[src/rtl/pmem_loader_pkg.sv]
// Shared constants and types for the boot-time program loader.
package pmem_loader_pkg;

  localparam int unsigned ILen         = 32;
  localparam int unsigned AddrWidth    = 16;
  localparam int unsigned IdxWidth     = AddrWidth - 2;
  localparam int unsigned MaxWords     = 2 ** IdxWidth;
  localparam int unsigned BytesPerWord = 4;
  localparam int unsigned HeaderBytes  = 2;

  typedef enum logic [2:0] {
    LOAD_LEN_LO,
    LOAD_LEN_HI,
    LOAD_DATA,
    LOAD_CSUM,
    LOAD_DONE,
    LOAD_ERROR
  } load_state_e;

endpackage

[src/rtl/pmem_loader_if.sv]
// Byte-stream input and program-memory write port of the loader.
// master: byte source / memory side; slave: the loader itself.
interface pmem_loader_if;
  import pmem_loader_pkg::*;

  logic                 rx_valid;
  logic [7:0]           rx_data;
  logic                 rx_ready;
  logic                 pmem_we;
  logic [AddrWidth-1:0] pmem_waddr;
  logic [ILen-1:0]      pmem_wdata;

  modport master (
    output rx_valid, rx_data,
    input  rx_ready, pmem_we, pmem_waddr, pmem_wdata
  );

  modport slave (
    input  rx_valid, rx_data,
    output rx_ready, pmem_we, pmem_waddr, pmem_wdata
  );

endinterface

[src/rtl/pmem_word_packer.sv]
// Collects bytes into little-endian 32-bit words. word_valid_o is raised
// combinationally together with the fourth byte of each word.
module pmem_word_packer
  import pmem_loader_pkg::*;
(
  input  logic            clk_i,
  input  logic            rst_ni,
  input  logic            clear_i,
  input  logic            byte_valid_i,
  input  logic [7:0]      byte_i,
  output logic            word_valid_o,
  output logic [ILen-1:0] word_o
);

  localparam logic [1:0] LastByte = 2'(BytesPerWord - 1);

  logic [1:0]  cnt_q, cnt_d;
  logic [23:0] buf_q, buf_d;

  // Next byte position and partial-word buffer update.
  always_comb begin
    cnt_d = cnt_q;
    buf_d = buf_q;
    if (clear_i) begin
      cnt_d = '0;
      buf_d = '0;
    end else if (byte_valid_i) begin
      cnt_d = cnt_q + 2'd1;
      unique case (cnt_q)
        2'd0:    buf_d[7:0]   = byte_i;
        2'd1:    buf_d[15:8]  = byte_i;
        2'd2:    buf_d[23:16] = byte_i;
        default: ;
      endcase
    end
  end

  // Byte counter and buffer registers.
  always_ff @(posedge clk_i or negedge rst_ni) begin
    if (!rst_ni) begin
      cnt_q <= '0;
      buf_q <= '0;
    end else begin
      cnt_q <= cnt_d;
      buf_q <= buf_d;
    end
  end

  assign word_valid_o = byte_valid_i && (cnt_q == LastByte);
  assign word_o       = {byte_i, buf_q};

endmodule

[src/rtl/pmem_loader.sv]
// Boot-time program loader: parses a length-prefixed byte stream, writes
// 32-bit words to program memory from address 0 and holds the core in reset
// until the image is complete. Define PMEM_LOADER_CHECKSUM_EN to require a
// trailing XOR checksum byte before the core is released.
module pmem_loader
  import pmem_loader_pkg::*;
(
  input  logic         clk_i,
  input  logic         rst_ni,
  input  logic         start_i,
  pmem_loader_if.slave bus,
  output logic         core_rst_no,
  output logic         busy_o,
  output logic         done_o,
  output logic         err_o
);

`ifdef PMEM_LOADER_CHECKSUM_EN
  localparam load_state_e AfterData = LOAD_CSUM;
`else
  localparam load_state_e AfterData = LOAD_DONE;
`endif

  load_state_e          state_q, state_d;
  logic                 rx_ready, accept, restart, idle;
  logic                 byte_valid, word_valid, last_word;
  logic [ILen-1:0]      word;
  logic [15:0]          n_hdr;
  logic [7:0]           len_lo_q;
  logic [IdxWidth-1:0]  len_m1_q, idx_q;
  logic                 we_q, rst_n_q, done_q, err_q;
  logic [AddrWidth-1:0] waddr_q;
  logic [ILen-1:0]      wdata_q;
`ifdef PMEM_LOADER_CHECKSUM_EN
  logic [7:0]           csum_q;
`endif

  assign idle       = (state_q == LOAD_DONE) || (state_q == LOAD_ERROR);
  assign rx_ready   = !idle;
  assign accept     = bus.rx_valid && rx_ready;
  assign restart    = start_i && idle;
  assign byte_valid = accept && (state_q == LOAD_DATA);
  assign n_hdr      = {bus.rx_data, len_lo_q};
  assign last_word  = (idx_q == len_m1_q);

  pmem_word_packer u_packer (
    .clk_i        (clk_i),
    .rst_ni       (rst_ni),
    .clear_i      (restart),
    .byte_valid_i (byte_valid),
    .byte_i       (bus.rx_data),
    .word_valid_o (word_valid),
    .word_o       (word)
  );

  // Next-state logic of the frame parser.
  always_comb begin
    state_d = state_q;
    unique case (state_q)
      LOAD_LEN_LO: if (accept) state_d = LOAD_LEN_HI;
      LOAD_LEN_HI: begin
        if (accept) begin
          if ({1'b0, n_hdr} > 17'(MaxWords)) state_d = LOAD_ERROR;
          else if (n_hdr == '0)              state_d = AfterData;
          else                               state_d = LOAD_DATA;
        end
      end
      LOAD_DATA: if (word_valid && last_word) state_d = AfterData;
`ifdef PMEM_LOADER_CHECKSUM_EN
      LOAD_CSUM: begin
        if (accept) state_d = (bus.rx_data == csum_q) ? LOAD_DONE : LOAD_ERROR;
      end
`endif
      LOAD_DONE, LOAD_ERROR: if (start_i) state_d = LOAD_LEN_LO;
      default: state_d = LOAD_LEN_LO;
    endcase
  end

  // State register.
  always_ff @(posedge clk_i or negedge rst_ni) begin
    if (!rst_ni) state_q <= LOAD_LEN_LO;
    else         state_q <= state_d;
  end

  // Captured length and write index; the index stops at the last word.
  always_ff @(posedge clk_i or negedge rst_ni) begin
    if (!rst_ni) begin
      len_lo_q <= '0;
      len_m1_q <= '0;
      idx_q    <= '0;
    end else begin
      if (state_q == LOAD_LEN_LO && accept) len_lo_q <= bus.rx_data;
      if (state_q == LOAD_LEN_HI && accept) len_m1_q <= IdxWidth'(n_hdr - 16'd1);
      if (restart)                         idx_q <= '0;
      else if (word_valid && !last_word)   idx_q <= idx_q + 1'b1;
    end
  end

  // Program-memory write port; address and data hold between strobes.
  always_ff @(posedge clk_i or negedge rst_ni) begin
    if (!rst_ni) begin
      we_q    <= 1'b0;
      waddr_q <= '0;
      wdata_q <= '0;
    end else begin
      we_q <= word_valid;
      if (word_valid) begin
        waddr_q <= {idx_q, 2'b00};
        wdata_q <= word;
      end
    end
  end

  // Status outputs follow the state being entered so they switch on that edge.
  always_ff @(posedge clk_i or negedge rst_ni) begin
    if (!rst_ni) begin
      rst_n_q <= 1'b0;
      done_q  <= 1'b0;
      err_q   <= 1'b0;
    end else begin
      rst_n_q <= (state_d == LOAD_DONE);
      done_q  <= (state_d == LOAD_DONE);
      err_q   <= (state_d == LOAD_ERROR);
    end
  end

`ifdef PMEM_LOADER_CHECKSUM_EN
  // Running XOR over data bytes only.
  always_ff @(posedge clk_i or negedge rst_ni) begin
    if (!rst_ni)         csum_q <= '0;
    else if (restart)    csum_q <= '0;
    else if (byte_valid) csum_q <= csum_q ^ bus.rx_data;
  end
`endif

  assign bus.rx_ready   = rx_ready;
  assign bus.pmem_we    = we_q;
  assign bus.pmem_waddr = waddr_q;
  assign bus.pmem_wdata = wdata_q;
  assign core_rst_no    = rst_n_q;
  assign done_o         = done_q;
  assign err_o          = err_q;
  assign busy_o         = !idle;

endmodule
[src/flat_wrapper.sv]
// flat-port wrapper written by rule: the top's interface ports become plain ports
module pmem_loader_flat import pmem_loader_pkg::*;
  (clk_i, rst_ni, start_i, core_rst_no, busy_o, done_o, err_o, bus_rx_valid, bus_rx_data, bus_rx_ready, bus_pmem_we, bus_pmem_waddr, bus_pmem_wdata);
  pmem_loader_if bus_i ();
  input  logic clk_i;
  input  logic rst_ni;
  input  logic start_i;
  output logic core_rst_no;
  output logic busy_o;
  output logic done_o;
  output logic err_o;
  input wire logic [$bits(bus_i.rx_valid)-1:0] bus_rx_valid;
  input wire logic [$bits(bus_i.rx_data)-1:0] bus_rx_data;
  output wire logic [$bits(bus_i.rx_ready)-1:0] bus_rx_ready;
  output wire logic [$bits(bus_i.pmem_we)-1:0] bus_pmem_we;
  output wire logic [$bits(bus_i.pmem_waddr)-1:0] bus_pmem_waddr;
  output wire logic [$bits(bus_i.pmem_wdata)-1:0] bus_pmem_wdata;
  assign bus_i.rx_valid = bus_rx_valid;
  assign bus_i.rx_data = bus_rx_data;
  assign bus_rx_ready = bus_i.rx_ready;
  assign bus_pmem_we = bus_i.pmem_we;
  assign bus_pmem_waddr = bus_i.pmem_waddr;
  assign bus_pmem_wdata = bus_i.pmem_wdata;
  pmem_loader u_core (.clk_i(clk_i), .rst_ni(rst_ni), .start_i(start_i), .bus(bus_i), .core_rst_no(core_rst_no), .busy_o(busy_o), .done_o(done_o), .err_o(err_o));
endmodule
[config.mk]
export PLATFORM = asap7
export DESIGN_NAME = pmem_loader_flat
export DESIGN_NICKNAME = d
export VERILOG_FILES = /design/src/rtl/pmem_loader_pkg.sv /design/src/rtl/pmem_loader_if.sv /design/src/rtl/pmem_word_packer.sv /design/src/rtl/pmem_loader.sv /design/src/flat_wrapper.sv
export SDC_FILE = /design/constraint.sdc
export NUM_CORES = 1
export LEC_CHECK = 0
export ABC_AREA = 1
export BUFFER_PORTS_ARGS = -buffer_cell BUFx3_ASAP7_75t_R
export CORE_ASPECT_RATIO = 1.5
export CORE_MARGIN = 1
export CORE_UTILIZATION = 35
export CORNER = BC
export CTS_CLUSTER_DIAMETER = 50
export DETAILED_ROUTE_END_ITERATION = 16
export GPL_ROUTABILITY_DRIVEN = 0
export SKIP_LAST_GASP = 1
export SYNTH_ARGS = -nofsm -noshare
export SYNTH_HDL_FRONTEND = slang
export SYNTH_SLANG_ARGS = --single-unit
[constraint.sdc]
# times in ps, capacitances in fF
create_clock -name clk_i -period 340 [get_ports clk_i]
set_input_delay 34 -clock clk_i [delete_from_list [all_inputs] [get_ports clk_i]]
set_output_delay 34 -clock clk_i [all_outputs]
set_load 3 [all_outputs]
# After elaboration in Yosys (flattened, before gate mapping)
# Index checks and enable logic that the tools add are counted.
op_classes:
  addsub: 3
  n_lt_le_gt_ge: 1
  n_eq_ne: 10
  muxes: 16
  n_reduce_logical: 23
op_table:
  columns: ["op", "n"]
  rows:
  - ["24-bit two-way mux", 2]
  - ["14-bit two-way mux", 2]
  - ["8-bit two-way mux", 3]
  - ["3-bit two-way mux", 6]
  - ["16-bit by 15-bit > comparator with 1-bit output, second input constant", 1]
  - ["16-bit zero test", 1]
  - ["14-bit by 1-bit adder with 14-bit output, second input constant", 1]
  - ["14-bit equality test", 1]
  - ["14-bit by 1-bit subtractor with 14-bit output, second input constant", 1]
  - ["3-bit equality test, second input constant", 4]
  - ["3-bit case mux with 4 select lines", 1]
  - ["2-bit nonzero test", 5]
  - ["1-bit logical AND", 8]
  - ["2-bit AND reduction", 3]
  - ["2-bit equality test, second input constant", 2]
  - ["2-bit two-way mux", 2]
  - ["3-bit by 1-bit equality test with 1-bit output, second input constant", 1]
  - ["3-bit by 2-bit equality test with 1-bit output, second input constant", 1]
  - ["3-bit zero test", 1]
  - ["2-bit by 1-bit adder with 2-bit output, second input constant", 1]
  - ["2-bit by 1-bit equality test with 1-bit output, second input constant", 1]
  - ["1-bit zero test", 2]
  - ["2-bit zero test", 1]
  - ["2-bit OR reduction", 1]
  - ["1-bit logical OR", 1]
totals:
  ff_bits: 114
  word_cells: 66

# Longest topological paths before layout
# Gate-level depths: netlist (run 1).
logic_depth:
  ltp_word: 10
  ltp_mapped: 10
  mapped_depth_nobuf: 9

# Cells and area by module
# From an unflattened synthesis (run 1), not the netlist that was laid out.
unflattened:
  hier_cells: 647
  hier_area_um2: 91.300
by_module_without_submodules:
  columns: ["module", "n_inst", "cells_per_inst", "area_each_um2", "seq_area_each_um2"]
  rows:
  - ["pmem_loader", 1, 484, 69.240, 33.359]
  - ["pmem_word_packer", 1, 163, 22.060, 9.856]

# Worst setup path before layout (run 1)
# No wires, ideal clock.
synth_timing:
  kind: "reg2reg"
  startpoint: "register u_core.state_q[1]"
  endpoint: "register u_core.idx_q[3]"
  setup_ps: 15.2
  t_arrival_ps: 202.2
  required_time_ps: 324.8
  path_slack_ps: 122.6
  path_stages_with_launch: 10
  path_buffers: 2
  cell_sequence: "DFFASRHQNx1 > INVx2 > AND4x1 > BUFx3 > AND2x4 > OAI21x1 > INVx2 > BUFx6f > NAND2x1 > AOI21x1"
synth_between:
  elab_chain_cells: 8
  word_cells_on_any_way: 12
  cone_classes: "eq/ne (3); mux (1); reduce/logical (8)"
synth_rtl:
  columns: ["item", "line", "source"]
  rows:
  - ["start, declared", "pmem_loader.sv:24", "load_state_e state_q, state_d;"]
  - ["start signal, assigned", "pmem_loader.sv:82", "else state_q <= state_d;"]
  - ["3-bit equality test", "pmem_loader.sv:38", "assign idle = (state_q == LOAD_DONE) || (state_q == LOAD_ERROR);"]
  - ["1-bit logical OR", "pmem_loader.sv:38", null]
  - ["1-bit zero test", "pmem_loader.sv:39", "assign rx_ready = !idle;"]
  - ["1-bit logical AND", "pmem_loader.sv:40", "assign accept = bus.rx_valid && rx_ready;"]
  - ["1-bit logical AND (*)", "pmem_loader.sv:42", "assign byte_valid = accept && (state_q == LOAD_DATA);"]
  - ["1-bit logical AND (*)", "pmem_word_packer.sv:49", "assign word_valid_o = byte_valid_i && (cnt_q == LastByte);"]
  - ["net u_core.u_packer.word_valid_o", "pmem_word_packer.sv:11", "output logic word_valid_o,"]
  - ["1-bit logical AND (*)", "pmem_loader.sv:95", "else if (word_valid && !last_word) idx_q <= idx_q + 1'b1;"]
  - ["2-bit nonzero test (no line) (*)", null, null]
  - ["end signal, assigned", "pmem_loader.sv:95", null]
  - ["end, declared", "pmem_loader.sv:30", "logic [IdxWidth-1:0] len_m1_q, idx_q;"]
# The timed path passes the listed nets; every way through them passes the cells marked *.
# A chain may end at the register's enable or synchronous reset.

# Worst setup path in the final report (run 1)
layout_timing:
  startpoint: "register u_core.idx_q[1]"
  endpoint: "register u_core.idx_q[3]"
layout_between:
  elab_chain_cells: 4
  word_cells_on_any_way: 7
  cone_classes: "add/sub (1); eq/ne (1); mux (2); reduce/logical (3)"
layout_rtl:
  columns: ["item"]
  rows:
  - ["parallel branches: the longest is 4 deep, another holds 14-bit by 1-bit adder with 14-bit output"]
# Parallel ways; which one is timed is not known. The select of a mux whose other input is x is not followed.

==> results.toml, run 1 <==
[power_and_ir_drop]
power_density_nw_per_um2 = 20270
p_leak_nw = 51.44
peakVddDrop_mv = 4.221

[timing]
setup_viol = 0
tightest_slew_ps = 201.0
hold_viol_final = 0
finClkSkew_ps = 4.416
period_share_pct = 70.99
rsz0062_at_grt = "false"
maxSlewHeadroom_pct = 37.20
drv_slew = 0
fmax_ghz = 4.143
worst_hold_slack_ps = 1.925
period_minus_slack_ps = 241.4
tns_ps = 0

[drt]
drt_iter0_drc = 86
num_vias = 5443
dr.pass1.iters = 4
wl_per_cell_um = 1.751
drc_errors = 0
vias_per_cell = 5.809
finalWirelength_um = 1641
ant_nets = 0

[clock_tree]
clkLatencyLatePin_ps = 63
root_buffer = "BUFx4"
h-tree-depth = 4
cts_buffers = 17
clkSinkCount = 114
clkTransAtPathRegs_ps = 11
post_cts_resized = 0
cts_setup_buffers = 0
cts_tree = "done"
ctsLongestPathBuffers = 2

[floorplan]
ios = 66
rows = 70
initial_utilization_pct = 35.58
die_h_um = 21.12
die_area_um2 = 311.6
die_w_um = 14.75
core_um2 = 239.8

[flow_run]
drv_cap = 0

[logic_synthesis]
synth_top_cell_by_area = "DFFASRHQNx1"
synth_cell_type_count = 26
synth_area_um2 = 85.34
syn-mean-instance-area_um2 = 0.1406
ys.warnings.count = 1
synth_cells = 607
ys_seq_area_share_pct = 50.64
synth_area_leaders = "DFFASRHQNx1 (51%), AO21x1 (9.3%), NOR2x1 (7.3%)"
yosys_register_bits = 114
synth_top_area_share_pct = 50.64

[grt]
grt_pass1_wl_um = 2618
grt_max_degree = 115
grt_pass1_vias = 5003
gr-usage-all-layers_pct = 6.815
grt_overflow = 0

[final_layout]
regArea_um2 = 43.22
n_antenna_cell = 0
layout_common_cells = "DFFASRHQNx1 (114), TIEHIx1 (114), INVx1 (100)"
multi_input_area_um2 = 34.67
syn2layout_area_growth_pct = 21.39
num-nets-final = 796
nFillCells = 1267
layout.core_utilization_pct = 43.19
drive_gt1_share_pct = 20.33

[worst_setup_path]
cp_max_fo = 12
cp-end-kind = "register"
crit_type = "register to register"
startpoint_type = "register"
arrival_ps = 288
critical_path_required_ps = 387

[place]
portBuffers = 63
dp_hpwl_um = 1140

[min_path]
hold_path.class = "primary input to asynchronous set/reset pin"

[run_status]
outcome = "completed"
## power breakdown
group	switching (mW)	total [mW]	internal (mW)
logic	0.373	0.712	0.338
clock network	0.233	0.579	0.346
registers	0.107	0.809	0.702
total	0.714	2.10	1.39
## through the flow
step / setup WS, ps / std cells / cell area [µm²] / total power, mW
3_3_place_gp: 104.5 / 896 / 97.98 / 1.531
4_1_cts: 98.61 / 937 / 103.6 / 2.119
2_1_floorplan: 122.6 / 721 / 90.32 / 1.340
6_report: 98.64 / 937 / 103.6 / 2.100
5_1_grt: 86.74 / 937 / 103.6 / 2.176
3_5_place_dp: 102.3 / 896 / 97.98 / 1.535
## cells by family after synthesis
kind of cell,count (synthesis),synth area share (%)
buffers and inverters,140,8.628
AO/OA/AOI/OAI,142,16.16
other,2,0.1025
flip-flops,114,50.64
AND/OR/NAND/NOR,183,19.53
XOR/XNOR,26,4.938
## synth_stat cells (all sizes together)
cell type,number
NOR2,71
OAI21,19
XOR2,15
TIEHI,1
NAND3,5
AND2,8
DFFASRHQN,114
OR2,2
AO21,91
AOI22,2
XNOR2,11
AND3,55
AOI21,18
TIELO,1
NAND2,38
INV,104
NOR3,2
OA21,12
BUF,36
AND4,2
## final timing paths
check,start,end,slack [ps],depth (start not counted)
min in group clk_i,bus_rx_data[3],u_core.len_lo_q[3],6,3
max in group asynchronous,rst_ni,u_core.bus.pmem_wdata[8],275,3
hold reg to reg,u_core.len_m1_q[3],u_core.len_m1_q[3],40,1
hold / removal,rst_ni,u_core.err_o,2,3
setup / recovery,u_core.idx_q[1],u_core.idx_q[3],99,8
setup reg to reg,u_core.idx_q[1],u_core.idx_q[3],99,8
## critical path, cell delays in order (launching register included)
cell and delay [ps]:
DFFASRHQNx1 59, XNOR2x2 32, NAND2x1 9, NOR2x1 10, NAND2x1 15, OAI21x1 31
INVx2 40, NAND2x1 12, AOI21x1 10
## state kept, by name (all words and copies together), names as in the netlist
register and count:
u_core.bus.pmem_wdata 32, u_core.core_rst_no 1, u_core.u_packer.buf_q 24, u_core.bus.pmem_we 1
u_core.u_packer.cnt_q 2, u_core.bus.pmem_waddr 14, u_core.state_q 3, u_core.len_lo_q 8
u_core.err_o 1, u_core.idx_q 14, u_core.len_m1_q 14
## layout make-up
type,instances,area share [%]
clock buffers,21,3.885
inverters,104,4.448
well taps,140,3.941
clock inverters,11,0.9008
multi-input cells,351,33.47
repair buffers,80,6.742
tie cells,116,4.898
flip-flops and latches,114,41.72
## per-layer routing
layer / vias up / routed length, µm / track usage [%]
M7: - / 0 / 0
M6: 0 / 0 / 0
M5: 0 / 51 / 2.447
M4: 59 / 88 / 1.975
M3: 192 / 895 / 14.61
M2: 3057 / 605 / 14.13
M1: 2135 / - / -
## timing repair
action / 4_1_cts / 5_1_grt
setup endpoints to repair: 0 / 0
hold buffers: 9 / 0
endpoints found under the hold margin: 17 / 0
Power figures use the tool's default switching activity.
==> run 2: changes to the inputs <==
==> constraint.sdc (replaced) <==
# times in ps, capacitances in fF
create_clock -name clk_i -period 240 [get_ports clk_i]
set_input_delay 24 -clock clk_i [delete_from_list [all_inputs] [get_ports clk_i]]
set_output_delay 24 -clock clk_i [all_outputs]
set_load 3 [all_outputs]
==> run 2 against run 1 <==
Against the previous run: power is 44% higher; cell area is 2.4% higher; critical path depth is 2 lower; sequential share of layout area is 1.0 points lower; count of clock-buffer cells in the layout stayed put; via count is 2.4% higher; global-route usage is 0.12 points higher; critical endpoint is now u_core.u_packer.buf_q[16].
==> results.toml, run 2 (same netlist as run 1, synthesis figures left out) <==
[drt]
drc_errors = 0
wl_per_cell_um = 1.751
drt_iter0_drc = 136
num_vias = 5576
dr.pass1.iters = 4
finalWirelength_um = 1693
vias_per_cell = 5.766
ant_nets = 0

[floorplan]
die_h_um = 21.12
initial_utilization_pct = 35.58
core_um2 = 239.8
die_w_um = 14.75
ios = 66
die_area_um2 = 311.6
rows = 70

[clock_tree]
clkSinkCount = 114
cts_tree = "done"
clkLatencyLatePin_ps = 62
cts_buffers = 17
clkTransAtPathRegs_ps = 12
ctsLongestPathBuffers = 2
cts_setup_buffers = 0
h-tree-depth = 4
root_buffer = "BUFx4"

[place]
portBuffers = 63
dp_hpwl_um = 1210
pre_cts_ws_ps = 22.03

[worst_setup_path]
crit_type = "register to register"
critical_path_required_ps = 295
arrival_ps = 279
cp_max_fo = 9
startpoint_type = "register"
cp-end-kind = "register"

[final_layout]
num-nets-final = 826
n_antenna_cell = 0
nFillCells = 1263
multi_input_area_um2 = 34.67
regArea_um2 = 43.22
layout_common_cells = "DFFASRHQNx1 (114), TIEHIx1 (114), INVx1 (100)"
layout.core_utilization_pct = 44.25
drive_gt1_share_pct = 23.22
syn2layout_area_growth_pct = 24.36
largest_reg_flops = 32

[timing]
setup_ws_ps = 16.01
worst_hold_slack_ps = 2.590
period_share_pct = 93.33
rsz0062_at_grt = "false"
finClkSkew_ps = 3.659
maxSlewHeadroom_pct = 55.19
setup_viol = 0
fmax_ghz = 4.464
drv_slew = 0
hold_viol_final = 0
period_minus_slack_ps = 224.0
tightest_slew_ps = 143.4
tns_ps = 0

[power_and_ir_drop]
power_density_nw_per_um2 = 28400
p_total_mw = 3.014
peakVddDrop_mv = 5.800
p_leak_nw = 53.75

[grt]
grt_overflow = 0
grt_pass1_vias = 5211
grt_pass1_wl_um = 2676
gr-usage-all-layers_pct = 6.930
grt_max_degree = 67

[run_status]
outcome = "completed"

[flow_run]
drv_cap = 0

[min_path]
hold_path.class = "primary input to register"
-- run 2: changes by cell type in the layout (fill, tap and decap cells not counted) --
cell / previous run / this run
BUFx2: 10 / 27
BUFx3: 69 / 80
BUFx6f: 2 / 4
BUFx12: 1 / 2
BUFx8: 2 / 1
INVx3: 4 / 5
INVx4: 5 / 4
-- run 2: repair_timing --
action                                 4_1_cts  5_1_grt
gates resized for setup                      0        0
hold buffers                                23        3
endpoints found under the hold margin      159        3
-- run 2: per-layer routing --
metal	up-vias	wire length [µm]	track usage, %
M7	-	0	0
M6	0	0	0
M5	0	54	2.459
M4	57	104	2.014
M3	213	927	14.99
M2	3112	605	14.22
M1	2194	-	-
-- run 2: layout make-up --
type / instances / share of cell area (%)
Clock buffer: 21 / 3.847
Tap cell: 140 / 3.847
Multi-Input combinational cell: 351 / 32.67
Inverter: 104 / 4.341
Sequential cell: 114 / 40.72
Tie cell: 116 / 4.781
Clock inverter: 11 / 0.8655
Timing Repair Buffer: 110 / 8.930
-- run 2: worst max-delay path, stage by stage, from the launching register on --
cell         delay, ps
DFFASRHQNx1         55
INVx1               15
AND3x1              26
INVx1               27
NAND2x1             38
INVx1               31
AO21x1              22
-- run 2: power breakdown --
part / internal (mW) / total (mW) / leakage [nW] / switching, mW
clock network: 0.499 / 0.829 / 4.53 / 0.330
logic: 0.502 / 1.06 / 36.1 / 0.556
registers: 0.994 / 1.13 / 13.1 / 0.133
total: 1.99 / 3.01 / 53.8 / 1.02
-- run 2: final timing paths --
kind	start	endpoint	slack, ps	cells past startpoint
min reg2reg	u_core.len_m1_q[3]	u_core.len_m1_q[3]	39	1
min in group asynchronous	rst_ni	u_core.core_rst_no	10	6
min	bus_rx_data[4]	u_core.bus.pmem_wdata[28]	3	4
max in group asynchronous	rst_ni	u_core.bus.pmem_wdata[14]	152	7
max	u_core.state_q[2]	u_core.u_packer.buf_q[16]	16	6
max reg2reg	u_core.state_q[2]	u_core.u_packer.buf_q[16]	16	6
-- run 2: through the flow --
stage | instance area, µm² | instances
6_report | 106.1 | 967
5_1_grt | 106.1 | 967
4_1_cts | 105.9 | 964
3_5_place_dp | 99.23 | 909
3_3_place_gp | 99.23 | 909
2_1_floorplan | 90.32 | 721
==> run 3: changes to the inputs <==
--- a/config.mk
+++ b/config.mk
@@ -7,7 +7,6 @@
 export LEC_CHECK = 0
 export ABC_AREA = 1
 export BUFFER_PORTS_ARGS = -buffer_cell BUFx3_ASAP7_75t_R
-export CORE_ASPECT_RATIO = 1.5
 export CORE_MARGIN = 1
 export CORE_UTILIZATION = 35
 export CORNER = BC
==> run 3 against run 2 <==
Against the previous run: cell count fell by 2.6%; sequential power about the same; clock power grew 12%; clock skew increased by 2.2 ps; cell area is essentially flat; die area down 0.42%; register-to-register slack barely moved; fmax decreased by 0.57%; largest power group unchanged.
==> results.toml, run 3 (same netlist as run 1, synthesis figures left out) <==
[clock_tree]
clkLatencyLatePin_ps = 64
cts_setup_buffers = 0
clkTransAtPathRegs_ps = 11
h-tree-depth = 4
cts_buffers = 17
cts_tree = "done"
root_buffer = "BUFx4"
ctsLongestPathBuffers = 2
clkSinkCount = 114

[worst_setup_path]
arrival_ps = 282
crit_type = "register to register"
cp_cell_sequence = "INVx1 -> AND3x1 -> INVx1 -> NAND2x1 -> INVx1 -> AO21x1"
critical_path_required_ps = 297
cp_max_fo = 9
cp_slowest_cell = "DFFASRHQNx1"
r2r-start = "u_core.state_q[2]"
ff2ff_setup_slack_ps = 15
reg2reg_depth = 6
timing.critical_path.mode_cell = "INVx1"
cp-end-kind = "register"
max_stage_delay_ps = 55
critPathTopFamily = "buffers and inverters"
timing.rr.end = "u_core.u_packer.buf_q[22]"
worst-path-buf-inv = 3
startpoint_type = "register"

[drt]
num_vias = 5560
vias_per_cell = 5.902
wl_per_cell_um = 1.794
ant_nets = 0
finalWirelength_um = 1690
drc_errors = 0
dr.pass1.iters = 4
drt_iter0_drc = 84

[floorplan]
core_um2 = 239.3
initial_utilization_pct = 35.65
ios = 66
die_area_um2 = 310.3
die_w_um = 17.61
die_h_um = 17.61
rows = 57

[power_and_ir_drop]
switching_share_pct = 32.09
clockPowerShare_pct = 29.6
peakVddDrop_mv = 7.973
p_leak_nw = 54.93
power.internal_mw = 2.121
power_density_nw_per_um2 = 29410
switchingPower_mw = 1.002
pwr-share-comb_pct = 34.4
pwr-share-seq_pct = 36.0

[final_layout]
regArea_um2 = 43.22
largest_reg_flops = 32
drive_gt1_share_pct = 23.31
finalInstanceArea_um2 = 106.2
multi_input_area_um2 = 34.67
layout_common_cells = "DFFASRHQNx1 (114), TIEHIx1 (114), INVx1 (100)"
n_antenna_cell = 0
num-nets-final = 828
syn2layout_area_growth_pct = 24.48
stdcell_count = 942
nFillCells = 1226

[timing]
tns_ps = 0
finClkSkew_ps = 5.823
setup_ws_ps = 14.72
tightest_slew_ps = 148.6
fmax_ghz = 4.439
rsz0062_at_grt = "false"
worst_hold_slack_ps = 2.292
hold_viol_final = 0
period_minus_slack_ps = 225.3
period_share_pct = 93.87
drv_slew = 0
setup_viol = 0
maxSlewHeadroom_pct = 53.55

[place]
place_area_um2 = 98.88
dp.cells = 887
dp_hpwl_um = 1217
pre_cts_ws_ps = 22.01
portBuffers = 63

[grt]
grt_pass1_vias = 5245
gr-usage-all-layers_pct = 6.909
grt_pass1_wl_um = 2684
grt_max_degree = 66
grt_overflow = 0

[flow_run]
drv_cap = 0

[min_path]
hold_path.class = "primary input to asynchronous set/reset pin"

[run_status]
outcome = "completed"
[run 3: changes by cell type in the layout (fill, tap and decap cells not counted)]
cell / previous run / this run
INVx5: 2 / 0
INVx4: 4 / 3
INVx3: 5 / 2
BUFx3: 80 / 83
BUFx2: 27 / 25
BUFx6f: 4 / 5
BUFx12: 2 / 6
BUFx8: 1 / 2
[run 3: worst max-delay path by stage]
| stage | cells past startpoint | slack [ps] | from | to |
|---|---|---|---|---|
| 2_1_floorplan | 9 | 23 | u_core.state_q[1] | u_core.idx_q[3] |
| 3_3_place_gp | 6 | 25 | u_core.state_q[2] | u_core.u_packer.buf_q[20] |
| 3_5_place_dp | 6 | 22 | u_core.state_q[2] | u_core.u_packer.buf_q[21] |
| 4_1_cts | 6 | 19 | u_core.state_q[2] | u_core.u_packer.buf_q[23] |
| 5_1_grt | 6 | 5 | u_core.state_q[2] | u_core.u_packer.buf_q[21] |
| 6_report | 6 | 15 | u_core.state_q[2] | u_core.u_packer.buf_q[22] |
[run 3: power by group through the flow]
stage / combinational [mW] / sequential (mW) / clock (mW)
global route: 1.13 / 1.14 / 0.961
finish: 1.07 / 1.12 / 0.925
floorplan: 0.781 / 1.12 / 0
detailed placement: 1.08 / 1.14 / 0
CTS: 1.09 / 1.13 / 0.935
global placement: 1.07 / 1.14 / 0
[run 3: worst min-delay path, delay by kind of cell]
family   cells  cell delay [ps]
buf+inv      4               65
[run 3: layer usage]
metal / track usage (%) / routed length, µm
M2: 16.84 / 725
M6: 0 / 0
M3: 13.00 / 792
M7: 0 / 0
M4: 2.365 / 132
M5: 1.878 / 40
[run 3: area by class of cell]
type,instances,area share [%]
Timing Repair Buffer,112,9.168
Clock buffer,26,4.886
Inverter,104,4.337
Clock inverter,5,0.3843
Multi-Input combinational cell,351,32.64
Sequential cell,114,40.68
Tap cell,114,3.129
Tie cell,116,4.776
[run 3: timing repair]
item,4_1_cts,5_1_grt
setup endpoints to repair,0,0
gates resized for setup,0,0
hold buffers,22,2
endpoints found under the hold margin,156,10
[run 3: through the flow]
step,utilization [%],power [mW]
after floorplan,-,1.898
after global placement,41.31,2.207
after detailed placement,41.31,2.216
after CTS,44.32,3.148
after global routing,44.38,3.228
final,44.38,3.124
